## src/rtl/bias_activation_stage.sv

```systemverilog
// -----------------------------------------------------------------------------
// bias_activation_stage
//
// This stage follows matrix_dot_product. It captures one M x N signed
// fixed-point result matrix together with one bias value per column. It adds
// the column bias to each element, saturates the sum back to DW bits and
// applies ReLU. The activated elements stream out in row-major order, one
// element per out_valid/out_ready handshake.
//
// The stage holds a single frame buffer and does not overlap frames. A new
// frame is accepted only while the stage is IDLE. Because of this, one frame
// takes at least M*N+1 cycles.
//
// Optional feature: define LEAKY_RELU_EN to replace plain ReLU with leaky
// ReLU. With leaky ReLU a negative sum is arithmetically shifted right by
// LEAK_SHIFT instead of being forced to zero. FRAC is informational only,
// because the arithmetic does not depend on where the binary point sits.
// -----------------------------------------------------------------------------
module bias_activation_stage #(
    parameter int M          = 2,
    parameter int N          = 2,
    parameter int DW         = 16,
    parameter int FRAC       = 8,
    parameter int LEAK_SHIFT = 3
) (
    input  logic                                       clk,
    input  logic                                       rst_n,
    input  logic                                       in_valid,
    output logic                                       in_ready,
    input  logic [M*N*DW-1:0]                          in_data,
    input  logic [N*DW-1:0]                            in_bias,
    output logic                                       out_valid,
    input  logic                                       out_ready,
    output logic [DW-1:0]                              out_data,
    output logic [((M*N > 1) ? $clog2(M*N) : 1)-1:0]   out_idx,
    output logic                                       out_last
);

    // Width of the element index and of the column counter (minimum 1 bit).
    localparam int IW   = (M * N > 1) ? $clog2(M * N) : 1;
    localparam int CW   = (N > 1) ? $clog2(N) : 1;
    localparam int LAST = M * N - 1;

    // Reject configurations that cannot work. The frame must be non-empty,
    // the shift must leave at least the sign bit, and the binary point must
    // lie inside the word.
    if (M < 1 || N < 1 || DW < 2 || FRAC < 0 || FRAC > DW ||
        LEAK_SHIFT < 0 || LEAK_SHIFT >= DW) begin : g_param_check
        $error("bias_activation_stage: illegal parameter set");
    end

    typedef enum logic {
        IDLE   = 1'b0,
        STREAM = 1'b1
    } state_t;

    state_t              state;
    logic [M*N*DW-1:0]   frame_q;
    logic [N*DW-1:0]     bias_q;
    logic [CW-1:0]       col_q;

    logic [IW-1:0]       next_idx;
    logic [CW-1:0]       next_col;
    logic [DW-1:0]       next_elem;
    logic [DW-1:0]       next_bias;
    logic [DW-1:0]       next_act;
    logic [DW-1:0]       first_act;
    logic                accept;
    logic                transfer;

    // Bias add in DW+1 bits, saturation back to DW bits, then the activation.
    function automatic logic [DW-1:0] bias_act(input logic [DW-1:0] elem,
                                               input logic [DW-1:0] bias);
        logic [DW:0]   sum;
        logic [DW-1:0] sat;
`ifdef LEAKY_RELU_EN
        logic signed [DW-1:0] leak;
`endif
        // NOTE: function locals are ordinary variables evaluated in order, so
        // blocking '=' is correct here. Only state registers use '<='.
        sum = {elem[DW-1], elem} + {bias[DW-1], bias};
        // The sum overflowed when its two top bits disagree. The top bit then
        // holds the true sign, which selects the saturation direction.
        if (sum[DW] != sum[DW-1]) begin
            sat = sum[DW] ? {1'b1, {(DW-1){1'b0}}} : {1'b0, {(DW-1){1'b1}}};
        end else begin
            sat = sum[DW-1:0];
        end
`ifdef LEAKY_RELU_EN
        // The shift is kept in a signed variable of its own. If it sat inside
        // the unsigned ?: below, it would degrade to a logical shift.
        leak     = $signed(sat) >>> LEAK_SHIFT;
        bias_act = sat[DW-1] ? leak : sat;
`else
        bias_act = sat[DW-1] ? '0 : sat;
`endif
    endfunction

    assign accept   = in_valid && in_ready;
    assign transfer = out_valid && out_ready;

    // Select and activate the element that follows the one currently shown.
    always_comb begin
        next_idx  = out_idx + 1'b1;
        next_col  = (col_q == CW'(N - 1)) ? '0 : col_q + 1'b1;
        next_elem = frame_q[int'(next_idx) * DW +: DW];
        next_bias = bias_q[int'(next_col) * DW +: DW];
        next_act  = bias_act(next_elem, next_bias);
        // Element 0 is computed straight from the inputs, so it appears the
        // cycle after accept without first waiting for the frame registers.
        first_act = bias_act(in_data[DW-1:0], in_bias[DW-1:0]);
    end

    // Frame FSM: capture on accept, then step through elements on each transfer.
    always_ff @(posedge clk or negedge rst_n) begin
        // NOTE: the frame and bias buffers are reset together with the control
        // state, so a dropped partial frame leaves no stale data behind.
        if (!rst_n) begin
            state     <= IDLE;
            in_ready  <= 1'b1;
            out_valid <= 1'b0;
            out_data  <= '0;
            out_idx   <= '0;
            out_last  <= 1'b0;
            col_q     <= '0;
            frame_q   <= '0;
            bias_q    <= '0;
        end else begin
            // NOTE: every assignment to state uses '<='. Each branch then
            // reads the pre-edge values, whatever order the statements are in.
            case (state)
                IDLE: begin
                    if (accept) begin
                        frame_q   <= in_data;
                        bias_q    <= in_bias;
                        out_data  <= first_act;
                        out_idx   <= '0;
                        col_q     <= '0;
                        out_last  <= (LAST == 0);
                        out_valid <= 1'b1;
                        in_ready  <= 1'b0;
                        state     <= STREAM;
                    end
                end
                STREAM: begin
                    if (transfer) begin
                        if (out_last) begin
                            // Index and last flag are left as they are. They
                            // mean nothing while out_valid is low.
                            out_valid <= 1'b0;
                            in_ready  <= 1'b1;
                            state     <= IDLE;
                        end else begin
                            out_data <= next_act;
                            out_idx  <= next_idx;
                            col_q    <= next_col;
                            out_last <= (next_idx == IW'(LAST));
                        end
                    end
                end
                default: begin
                    state     <= IDLE;
                    in_ready  <= 1'b1;
                    out_valid <= 1'b0;
                end
            endcase
        end
    end

    // Protocol invariants of this stage.
    a_ready_valid_excl: assert property (@(posedge clk) disable iff (!rst_n)
        !(in_ready && out_valid));

    a_stall_stable: assert property (@(posedge clk) disable iff (!rst_n)
        out_valid && !out_ready |=> out_valid && $stable(out_data)
                                 && $stable(out_idx) && $stable(out_last));

    a_last_matches_idx: assert property (@(posedge clk) disable iff (!rst_n)
        out_valid |-> (out_last == (out_idx == IW'(LAST))));

    a_idx_in_range: assert property (@(posedge clk) disable iff (!rst_n)
        out_valid |-> (int'(out_idx) <= LAST));

endmodule

```

## config.mk

```make
export PLATFORM = asap7
export DESIGN_NAME = bias_activation_stage
export DESIGN_NICKNAME = d
export VERILOG_FILES = /design/src/rtl/bias_activation_stage.sv
export SDC_FILE = /design/constraint.sdc
export NUM_CORES = 1
export LEC_CHECK = 0
export BUFFER_PORTS_ARGS = -buffer_cell BUFx4_ASAP7_75t_R
export CAP_MARGIN = 20
export CORE_ASPECT_RATIO = 0.6
export CORE_MARGIN = 1
export CORE_UTILIZATION = 30
export CORNER = BC
export DETAILED_ROUTE_END_ITERATION = 10
export GPL_ROUTABILITY_DRIVEN = 0
export GPL_TIMING_DRIVEN = 0
export PLACE_DENSITY_LB_ADDON = 0.1
export SYNTH_ARGS = -nofsm -noshare
export SYNTH_HDL_FRONTEND = slang
export SYNTH_SLANG_ARGS = --single-unit
```

## constraint.sdc

```tcl
# times in ps, capacitances in fF
create_clock -name clk -period 430 [get_ports clk]
set_clock_uncertainty 5 [all_clocks]
set_input_delay 86 -clock clk [delete_from_list [all_inputs] [get_ports clk]]
set_output_delay 86 -clock clk [all_outputs]
set_load 5 [all_outputs]
```

==> impl_metrics.ini, run 1 <==
[finish]
n_antenna_cell = 0
fin_area_um2 = 141.2
area_growth_pct = 25.62
multi_input_area_um2 = 60.24
nNetsFinal = 1193
ff_latch_area_um2 = 44.73
final_cell_count_no_fill = 1212
n_fill_cell = 1930
final_core_util = 0.3811
drive_gt1_frac = 0.4056

[die]
num_rows = 55
start_util = 0.3033
die_area_um2 = 458.5
coreArea_um2 = 370.5
die_w_um = 26.99
ios = 121
die_h_um = 16.99

[pwr]
powerDensity_nw_per_um2 = 27810
finalPower_mw = 3.926
ir_drop_v = 0.006942
p_leak_nw = 80.57

[clocking]
cts_buffers = 17
clk_latency_ps = 65
htree_levels = 4
cts.sinks = 118
clkTransAtPathRegs_ps = 11
clk_path_buf_depth = 2
clockRootBuffer = BUFx8
tritoncts = done

[global_route]
gr-total-overflow = 0
grt_pass1_wl_um = 4756
grt_pass1_vias = 7688
grt_usage = 0.08845
grt_max_degree = 119

[setup_path]
critPathMaxStageDelay_ps = 42
cp_max_fo = 10
critPathKind = flop to flop
startpoint_type = flop
crit_required_ps = 466
worst_setup_path_end_kind = flop
cp.arrival_ps = 452
crit_slowest_cell = DFFASRHQNx1
crit_chain = BUFx6f -> BUFx3 -> NAND2x1 -> OA211x2 -> OA21x2 -> MAJx2 -> AO32x1 -> AO21x2 -> AO21x2 -> AOI21x1 -> MAJx2 -> FAx1 -> BUFx3 -> INVx4 -> AND2x2 -> OA211x2 -> AOI21x1

[logic_synthesis]
synth-seq-cells = 118
synthArstFlopShare = 1.000
yosys_warnings = 1
synth_cell_types = 47
syn_inst = 826
synth_top_area_cell = DFFASRHQNx1
yosys.area.top_type_share = 0.3980
synth_area_leaders = DFFASRHQNx1 (40%), AO21x1 (11%), AND2x2 (5.5%), NAND2x1 (4.8%), NOR2x1 (4.5%)
ys.flop_type = DFFASRHQNx1
synth_area_um2 = 112.4
synth_most_common_cell = AO21x1
yosys-top-cells-count = AO21x1 (137), DFFASRHQNx1 (118), INVx1 (80), AND2x2 (71), NAND2x1 (62)
ys_seq_area_frac = 0.3980
syn_area_per_cell_um2 = 0.1361

[route]
avgRoutedWirePerCell_um = 2.727
viasPerCell = 7.145
drc_errors = 0
dr.first_iter.drc_count = 258
wl_um = 3305
dr.pass1.iters = 5
antenna_left = 0
vias = 8660

[place]
placed_cells = 1172
dp_hpwl_um = 2629
dp_slack_ps = -32.85
dpl-instance-area_um2 = 132.9
io_buffers = 119

[sta]
hold_slack_ps = 33.23
tightest_slew_ps = 155.9
setup_ws_ps = 14.86
maxSlewHeadroom = 0.5127
rsz0062_at_grt = no
period_share = 0.9654
maxSlewViolCount = 0
period_minus_slack_ps = 415.1
setup_tns_ps = 0
max_freq_ghz = 2.409
finalSetupViolations = 0
hold_viol = 0

[run_status]
status = finished clean

[worst_hold_path]
worstHoldPathType = input port to flop

[job]
maxCapViolations = 0
-- sequential cells by signal, summed over array words and instances, names as in the netlist --
| signal | flops |
|---|---|
| frame_q | 64 |
| bias_q | 32 |
| out_data | 15 |
| out_idx | 2 |
| col_q | 1 |
| in_ready | 1 |
| out_last | 1 |
| out_valid | 1 |
| state | 1 |
-- routing by layer --
metal / track usage / routed length [um] / vias to the layer above
M1: - / - / 3175
M2: 0.2424 / 1635 / 4946
M6: 0 / 0 / 0
M3: 0.1481 / 1366 / 435
M5: 0.01996 / 96 / 0
M4: 0.02598 / 206 / 104
M7: 0 / 0 / -
-- cell usage in the layout, fill, tap and decap left out, drive strengths merged, types with 4 or more instances in the layout --
cell type,synthesis,layout
AO21,138,138
MAJ,24,24
AND3,16,16
OAI21,5,5
AO32,4,4
AND4,6,6
AND2,71,71
OR2,16,16
TIEHI,1,118
OA211,33,33
XNOR2,18,18
OA21,43,43
INV,81,93
BUF,43,188
XOR2,26,26
NOR2,58,58
NAND2,62,62
FA,4,4
AOI21,11,11
DFFASRHQN,118,118
OR3,18,18
-- kinds of logic after synthesis --
group	count (synthesis)	synth area share
adder cells (fa/ha/maj)	28	0.03529
other	2	0.0007784
flip-flops	118	0.3980
AO/OA/AOI/OAI	254	0.2338
AND/OR/NAND/NOR	256	0.2039
buffers and inverters	124	0.06526
XOR/XNOR	44	0.06292
-- critical path: cells and delay by family, from the launching register on --
| family | cells | cell delay, ps |
|---|---|---|
| simple gates | 2 | 28 |
| flops | 1 | 42 |
| buf+inv | 4 | 71 |
| fa+ha+maj | 3 | 71 |
| compound gates | 8 | 166 |
-- area by class of cell --
type                       instances  area share
buffer                            43     0.02695
sequential                       118      0.3168
clock inverter                    14     0.01291
timing repair buffer             127     0.09264
inverter                          81     0.02551
multi-input combinational        582      0.4267
clock buffer                      18     0.03883
tap                              110     0.02272
tie                              119     0.03687
-- power breakdown --
group	switching, mW	internal (mW)
Clock	0.243	0.391
Combinational	1.19	1.25
Sequential	0.143	0.712
-- final timing paths --
path / startpoint / to / slack [ps] / cells past startpoint
worst max-delay path: out_idx[0]$_DFFE_PN0P_ / out_data[1]$_DFFE_PN0P_ / 15 / 17
worst min register to register: out_data[5]$_DFFE_PN0P_ / out_data[5]$_DFFE_PN0P_ / 34 / 1
worst min-delay path: in_bias[27] / bias_q[27]$_DFFE_PN0P_ / 33 / 2
max in group asynchronous: rst_n / frame_q[17]$_DFFE_PN0P_ / 260 / 2
worst max register to register: out_idx[0]$_DFFE_PN0P_ / out_data[1]$_DFFE_PN0P_ / 15 / 17
min in group asynchronous: rst_n / out_data[0]$_DFFE_PN0P_ / 39 / 1
-- what timing repair did --
| action | in CTS | in global routing |
|---|---|---|
| setup endpoints to repair | 9 | 6 |
| pin swaps | 0 | 3 |
| gates resized for setup | 3 | 3 |
| hold buffers | 0 | 0 |
| setup buffers | 1 | 6 |
Power figures use the tool's default switching activity.
==> run 2: changes to the inputs <==
- CORE_UTILIZATION: 30 -> 40
==> run 2 against run 1 <==
Hold slack worse by 0.41 ps. First-iteration DRC count is 30% lower. Critical path depth down 2. Largest power group unchanged. Final area is essentially flat. Core utilization is 13 points higher. Register-to-register slack worse by 6 ps. Maximum frequency shrank 1.4%. Critical path type unchanged. Count of clock-buffer cells in the layout increased by 3.
==> impl_metrics.ini, run 2 (same netlist as run 1, synthesis figures left out) <==
[sta]
maxSlewHeadroom = 0.6215
max_freq_ghz = 2.376
hold_viol = 0
rsz0062_at_grt = no
finalSetupViolations = 0
period_share = 0.9789
tightest_slew_ps = 121.1
maxSlewViolCount = 0
period_minus_slack_ps = 420.9

[finish]
drive_gt1_frac = 0.4036
largest_register_ffs = 64
n_antenna_cell = 0
top_regs = frame_q (64), bias_q (32), out_data (15)
max_flop_register = frame_q
nNetsFinal = 1191
final_cell_count_no_fill = 1194
multi_input_area_um2 = 60.23
layout_common_cells = AO21x1 (137), BUFx4 (119), DFFASRHQNx1 (118), TIEHIx1 (118), INVx1 (79)
ff_latch_area_um2 = 44.73
fin_area_um2 = 141.1
n_fill_cell = 1572
final_common_cell = AO21x1
area_growth_pct = 25.53

[die]
die_h_um = 14.98
num_rows = 47
die_w_um = 23.64
die_area_um2 = 354.2
ios = 121
start_util = 0.4100
coreArea_um2 = 274.1

[setup_path]
rr_worst_depth = 15
critPathMaxStageDelay_ps = 55
r2r_end = out_data[1]$_DFFE_PN0P_
worst_setup_path_end_kind = flop
cp.arrival_ps = 465
cp_max_fo = 10
startpoint_type = flop
critPathKind = flop to flop
reg2reg_slack_ps = 9
crit_slowest_cell = DFFASRHQNx1
rr_startpoint = out_idx[1]$_DFFE_PN0P_
crit_chain = BUFx2 -> OA211x2 -> OA21x2 -> MAJx2 -> AO32x1 -> AO21x2 -> AO21x1 -> AOI21x1 -> MAJx2 -> FAx1 -> BUFx3 -> INVx2 -> AND2x2 -> OA211x2 -> AOI21x1
crit_required_ps = 474

[clocking]
cts_buffers = 17
htree_levels = 4
clk_latency_ps = 68
cts.sinks = 118
tritoncts = done
hold_buffers = 0
clkTransAtPathRegs_ps = 10
clockRootBuffer = BUFx8
clk_path_buf_depth = 2

[worst_hold_path]
min_to = frame_q[19]$_DFFE_PN0P_
hold-path-cell-count = 2
worstHoldStart = in_data[19]
worstHoldPathType = input port to flop

[job]
maxCapViolations = 0

[place]
dp_hpwl_um = 2427
io_buffers = 119
placed_cells = 1156
dpl-instance-area_um2 = 132.4

[route]
viasPerCell = 7.378
vias = 8809
dr.first_iter.drc_count = 180
antenna_left = 0
dr.pass1.iters = 4
wl_um = 3078
drc_errors = 0
avgRoutedWirePerCell_um = 2.578

[pwr]
p_leak_nw = 81.07
powerDensity_nw_per_um2 = 27690
ir_drop_v = 0.01185
power.share.clock = 0.171
internal-power_mw = 2.361
p_seq_frac = 0.219
switching_power_mw = 1.546
p_comb_frac = 0.610
switching_share = 0.3957

[global_route]
gr-total-overflow = 0
grt_pass1_vias = 7699
grt_usage = 0.1055
grt_max_degree = 119
grt_pass1_wl_um = 4490

[run_status]
status = finished clean
run 2: final cells by class:
class | instances | share of cell area
buffer | 43 | 0.02708
clock buffer | 21 | 0.04382
clock inverter | 11 | 0.01033
inverter | 81 | 0.02532
multi-input combinational | 582 | 0.4269
sequential | 118 | 0.3171
tap | 94 | 0.01943
tie | 119 | 0.03690
timing repair buffer | 125 | 0.09312
run 2: per-layer routing:
metal,part of all wire,global-route usage,routed length [um],up-vias
M1,-,-,-,3171
M2,0.45,0.2824,1384,4872
M3,0.40,0.1678,1219,645
M4,0.11,0.04123,353,119
M5,0.039,0.03248,119,2
M6,0,0,0,0
M7,0,0,0,-
run 2: worst max path at each step:
stage | from | to | slack (ps) | cells past startpoint
2_1_floorplan | in_bias[0] | out_data[0]$_DFFE_PN0P_ | 20 | 13
3_3_place_gp | in_bias[0] | out_data[1]$_DFFE_PN0P_ | -30 | 14
3_5_place_dp | in_bias[0] | out_data[1]$_DFFE_PN0P_ | -32 | 14
4_1_cts | out_idx[1]$_DFFE_PN0P_ | out_data[1]$_DFFE_PN0P_ | 2 | 16
5_1_grt | out_idx[1]$_DFFE_PN0P_ | out_data[1]$_DFFE_PN0P_ | 1 | 16
6_report | out_idx[1]$_DFFE_PN0P_ | out_data[1]$_DFFE_PN0P_ | 9 | 15
run 2: power by group through the flow:
stage	clock network (mW)	logic (mW)	registers (mW)
floorplan	0	1.98	0.836
global placement	0	2.31	0.863
detailed placement	0	2.32	0.864
CTS	0.666	2.33	0.857
global route	0.685	2.47	0.866
finish	0.667	2.38	0.855
run 2: metrics by stage:
stage | util | hold slack, ps | power [mW] | worst slack (ps) | TNS (ps)
floorplan | - | 32.24 | 2.811 | 19.80 | 0
global placement | 0.4830 | 34.11 | 3.172 | -29.92 | -290.5
detailed placement | 0.4830 | 34.25 | 3.181 | -32.16 | -326.5
CTS | 0.5112 | 34.44 | 3.850 | 2.211 | 0
global route | 0.5147 | 32.56 | 4.021 | 1.124 | 0
finish | 0.5147 | 32.82 | 3.907 | 9.060 | 0
run 2: worst max-delay path, delay by kind of cell, from the launching register on:
| kind | cells | cell delay, ps |
|---|---|---|
| AO/OA/AOI/OAI | 8 | 180 |
| adder cells (fa/ha/maj) | 3 | 70 |
| buffers and inverters | 3 | 66 |
| flip-flops | 1 | 55 |
| AND/OR/NAND/NOR | 1 | 19 |
run 2: what timing repair did:
item	4_1_cts	5_1_grt
setup buffers	1	3
endpoints found under the hold margin	0	0
gates resized for setup	1	3
setup endpoints to repair	8	6
==> run 3: changes to the inputs <==
- CORE_MARGIN: 1 -> 1.5
- clock period: 430 -> 380 ps (I/O delays scaled with it)
==> run 3 against run 2 <==
Critical path depth increased by 1. Die area rose by 11%. First-iteration DRC count increased by 29%. Non-clock buffer count rose by 17. Final area up 1.5%. Sequential share of layout area shrank 0.48 points. Largest power group unchanged. The flow now finishes with violations (negative setup slack). Cell count grew 1.5%. Worst setup slack worse by 23 ps. Clock power increased by 7.8%.
==> impl_metrics.ini, run 3 (same netlist as run 1, synthesis figures left out) <==
[finish]
top_regs = frame_q (64), bias_q (32), out_data (15)
area_growth_pct = 27.47
final_core_util = 0.5226
n_antenna_cell = 0
drive_gt1_frac = 0.4168
largest_register_ffs = 64
fin_area_um2 = 143.2
final_common_cell = AO21x1
max_flop_register = frame_q
nNetsFinal = 1209
layout_common_cells = AO21x1 (135), BUFx4 (119), DFFASRHQNx1 (118), TIEHIx1 (118), INVx1 (77)
final_cell_count_no_fill = 1212

[die]
die_area_um2 = 393.8
die_h_um = 15.98
num_rows = 47
ios = 121
start_util = 0.4100
die_w_um = 24.64
coreArea_um2 = 274.1

[sta]
period_minus_slack_ps = 394.2
setup_ws_ps = -14.21
maxSlewHeadroom = 0.5824
hold_viol = 0
rsz0062_at_grt = yes
period_share = 1.037
tightest_slew_ps = 133.6
finalSetupViolations = 12
maxSlewViolCount = 0
max_freq_ghz = 2.537

[clocking]
clk_path_buf_depth = 2
htree_levels = 4
cts.sinks = 118
clkTransAtPathRegs_ps = 11
clk_latency_ps = 62
hold_buffers = 0
cts_buffers = 17
clockRootBuffer = BUFx8
tritoncts = done

[route]
dr.pass1.iters = 4
avgRoutedWirePerCell_um = 2.563
wl_um = 3106
vias = 8854
antenna_left = 0
drc_errors = 0
viasPerCell = 7.305
dr.first_iter.drc_count = 232

[job]
maxCapViolations = 0

[worst_hold_path]
worstHoldPathType = input port to asynchronous set/reset pin

[setup_path]
critPathKind = flop to flop
cp_max_fo = 7
cp.arrival_ps = 442
worst_setup_path_end_kind = flop
startpoint_type = flop
rr_worst_depth = 16
crit_required_ps = 428

[global_route]
gr-total-overflow = 0
grt_pass1_vias = 7801
grt_max_degree = 119
grt_usage = 0.09575
grt_pass1_wl_um = 4639

[pwr]
p_leak_nw = 82.72
powerDensity_nw_per_um2 = 32140
ir_drop_v = 0.01457

[place]
io_buffers = 119
dpl-instance-area_um2 = 132.5
dp_hpwl_um = 2478
placed_cells = 1156

[run_status]
status = finished, violations left
violations = negative setup slack
run 3: cell types whose count changed in the layout (fill, tap and decap cells not counted), moves of 3 or more:
| cell | previous run | this run |
|---|---|---|
| BUFx12 | 3 | 0 |
| INVx5 | 4 | 9 |
| BUFx6f | 2 | 8 |
| BUFx3 | 9 | 22 |
| CKINVDCx6p67 | 0 | 3 |
run 3: final timing paths:
check	from	endpoint	slack, ps
worst max register to register	out_idx[0]$_DFFE_PN0P_	out_data[12]$_DFFE_PN0P_	-14
worst max-delay path	out_idx[0]$_DFFE_PN0P_	out_data[12]$_DFFE_PN0P_	-14
worst min-delay path	rst_n	bias_q[26]$_DFFE_PN0P_	27
max in group asynchronous	rst_n	in_ready$_DFFE_PN1P_	207
worst min register to register	out_data[0]$_DFFE_PN0P_	out_data[0]$_DFFE_PN0P_	35
min in group clk	in_data[24]	frame_q[24]$_DFFE_PN0P_	27
run 3: metal layers:
layer  part of all wire  global-route usage  up-vias  routed length [um]
M7                    0                   0        -                   0
M5                0.042             0.02984        0                 129
M6                    0                   0        0                   0
M3                 0.41              0.1550      591                1265
M4                 0.12             0.04118      107                 361
M1                    -                   -     3206                   -
M2                 0.43              0.2490     4950                1350
run 3: final cells by class:
cell class / count / area, um^2
multi-input cells: 582 / 60.32
clock buffers: 17 / 5.307
repair inverters: 1 / 0.08748
fillers: 1558 / 130.9
flip-flops and latches: 118 / 44.73
repair buffers: 142 / 14.68
inverters: 81 / 3.645
plain buffers: 43 / 4.082
clock inverters: 15 / 2.449
tie cells: 119 / 5.205
well taps: 94 / 2.741
run 3: power by group:
| part | internal (mW) | total [mW] | switching, mW |
|---|---|---|---|
| clock | 0.434 | 0.719 | 0.285 |
| sequential | 0.806 | 0.969 | 0.163 |
| combinational | 1.53 | 2.92 | 1.39 |
| total | 2.77 | 4.60 | 1.83 |
run 3: through the flow:
| stage | power [mW] | hold slack, ps | TNS, ps | setup slack (ps) |
|---|---|---|---|---|
| finish | 4.604 | 26.57 | -91.51 | -14.21 |
| global route | 4.753 | 25.29 | -218.8 | -24.01 |
| CTS | 4.528 | 24.05 | -54.67 | -10.87 |
| detailed placement | 3.637 | 34.79 | -616.9 | -50.04 |
| global placement | 3.623 | 34.39 | -606.0 | -50.22 |
| floorplan | 3.203 | 32.24 | -35.98 | -10.16 |
run 3: worst max-delay path, cell delays in order (launching register included):
cell and delay, ps:
DFFASRHQNx1 43, BUFx6f 18, BUFx6f 17, NAND2x1 6, OA211x2 32, OA21x2 23, OR3x1 20, OA211x2 27
AO21x2 20, AO21x2 20, AOI21x1 10, MAJx2 19, FAx1 28, BUFx3 22, BUFx6f 16, OR5x1 25
OA211x2 27
run 3: what timing repair did:
item,in CTS,in global routing
gates resized for setup,13,3
setup buffers,17,4
endpoints found under the setup margin,15,15
pin swaps,15,11
gates cloned,2,0
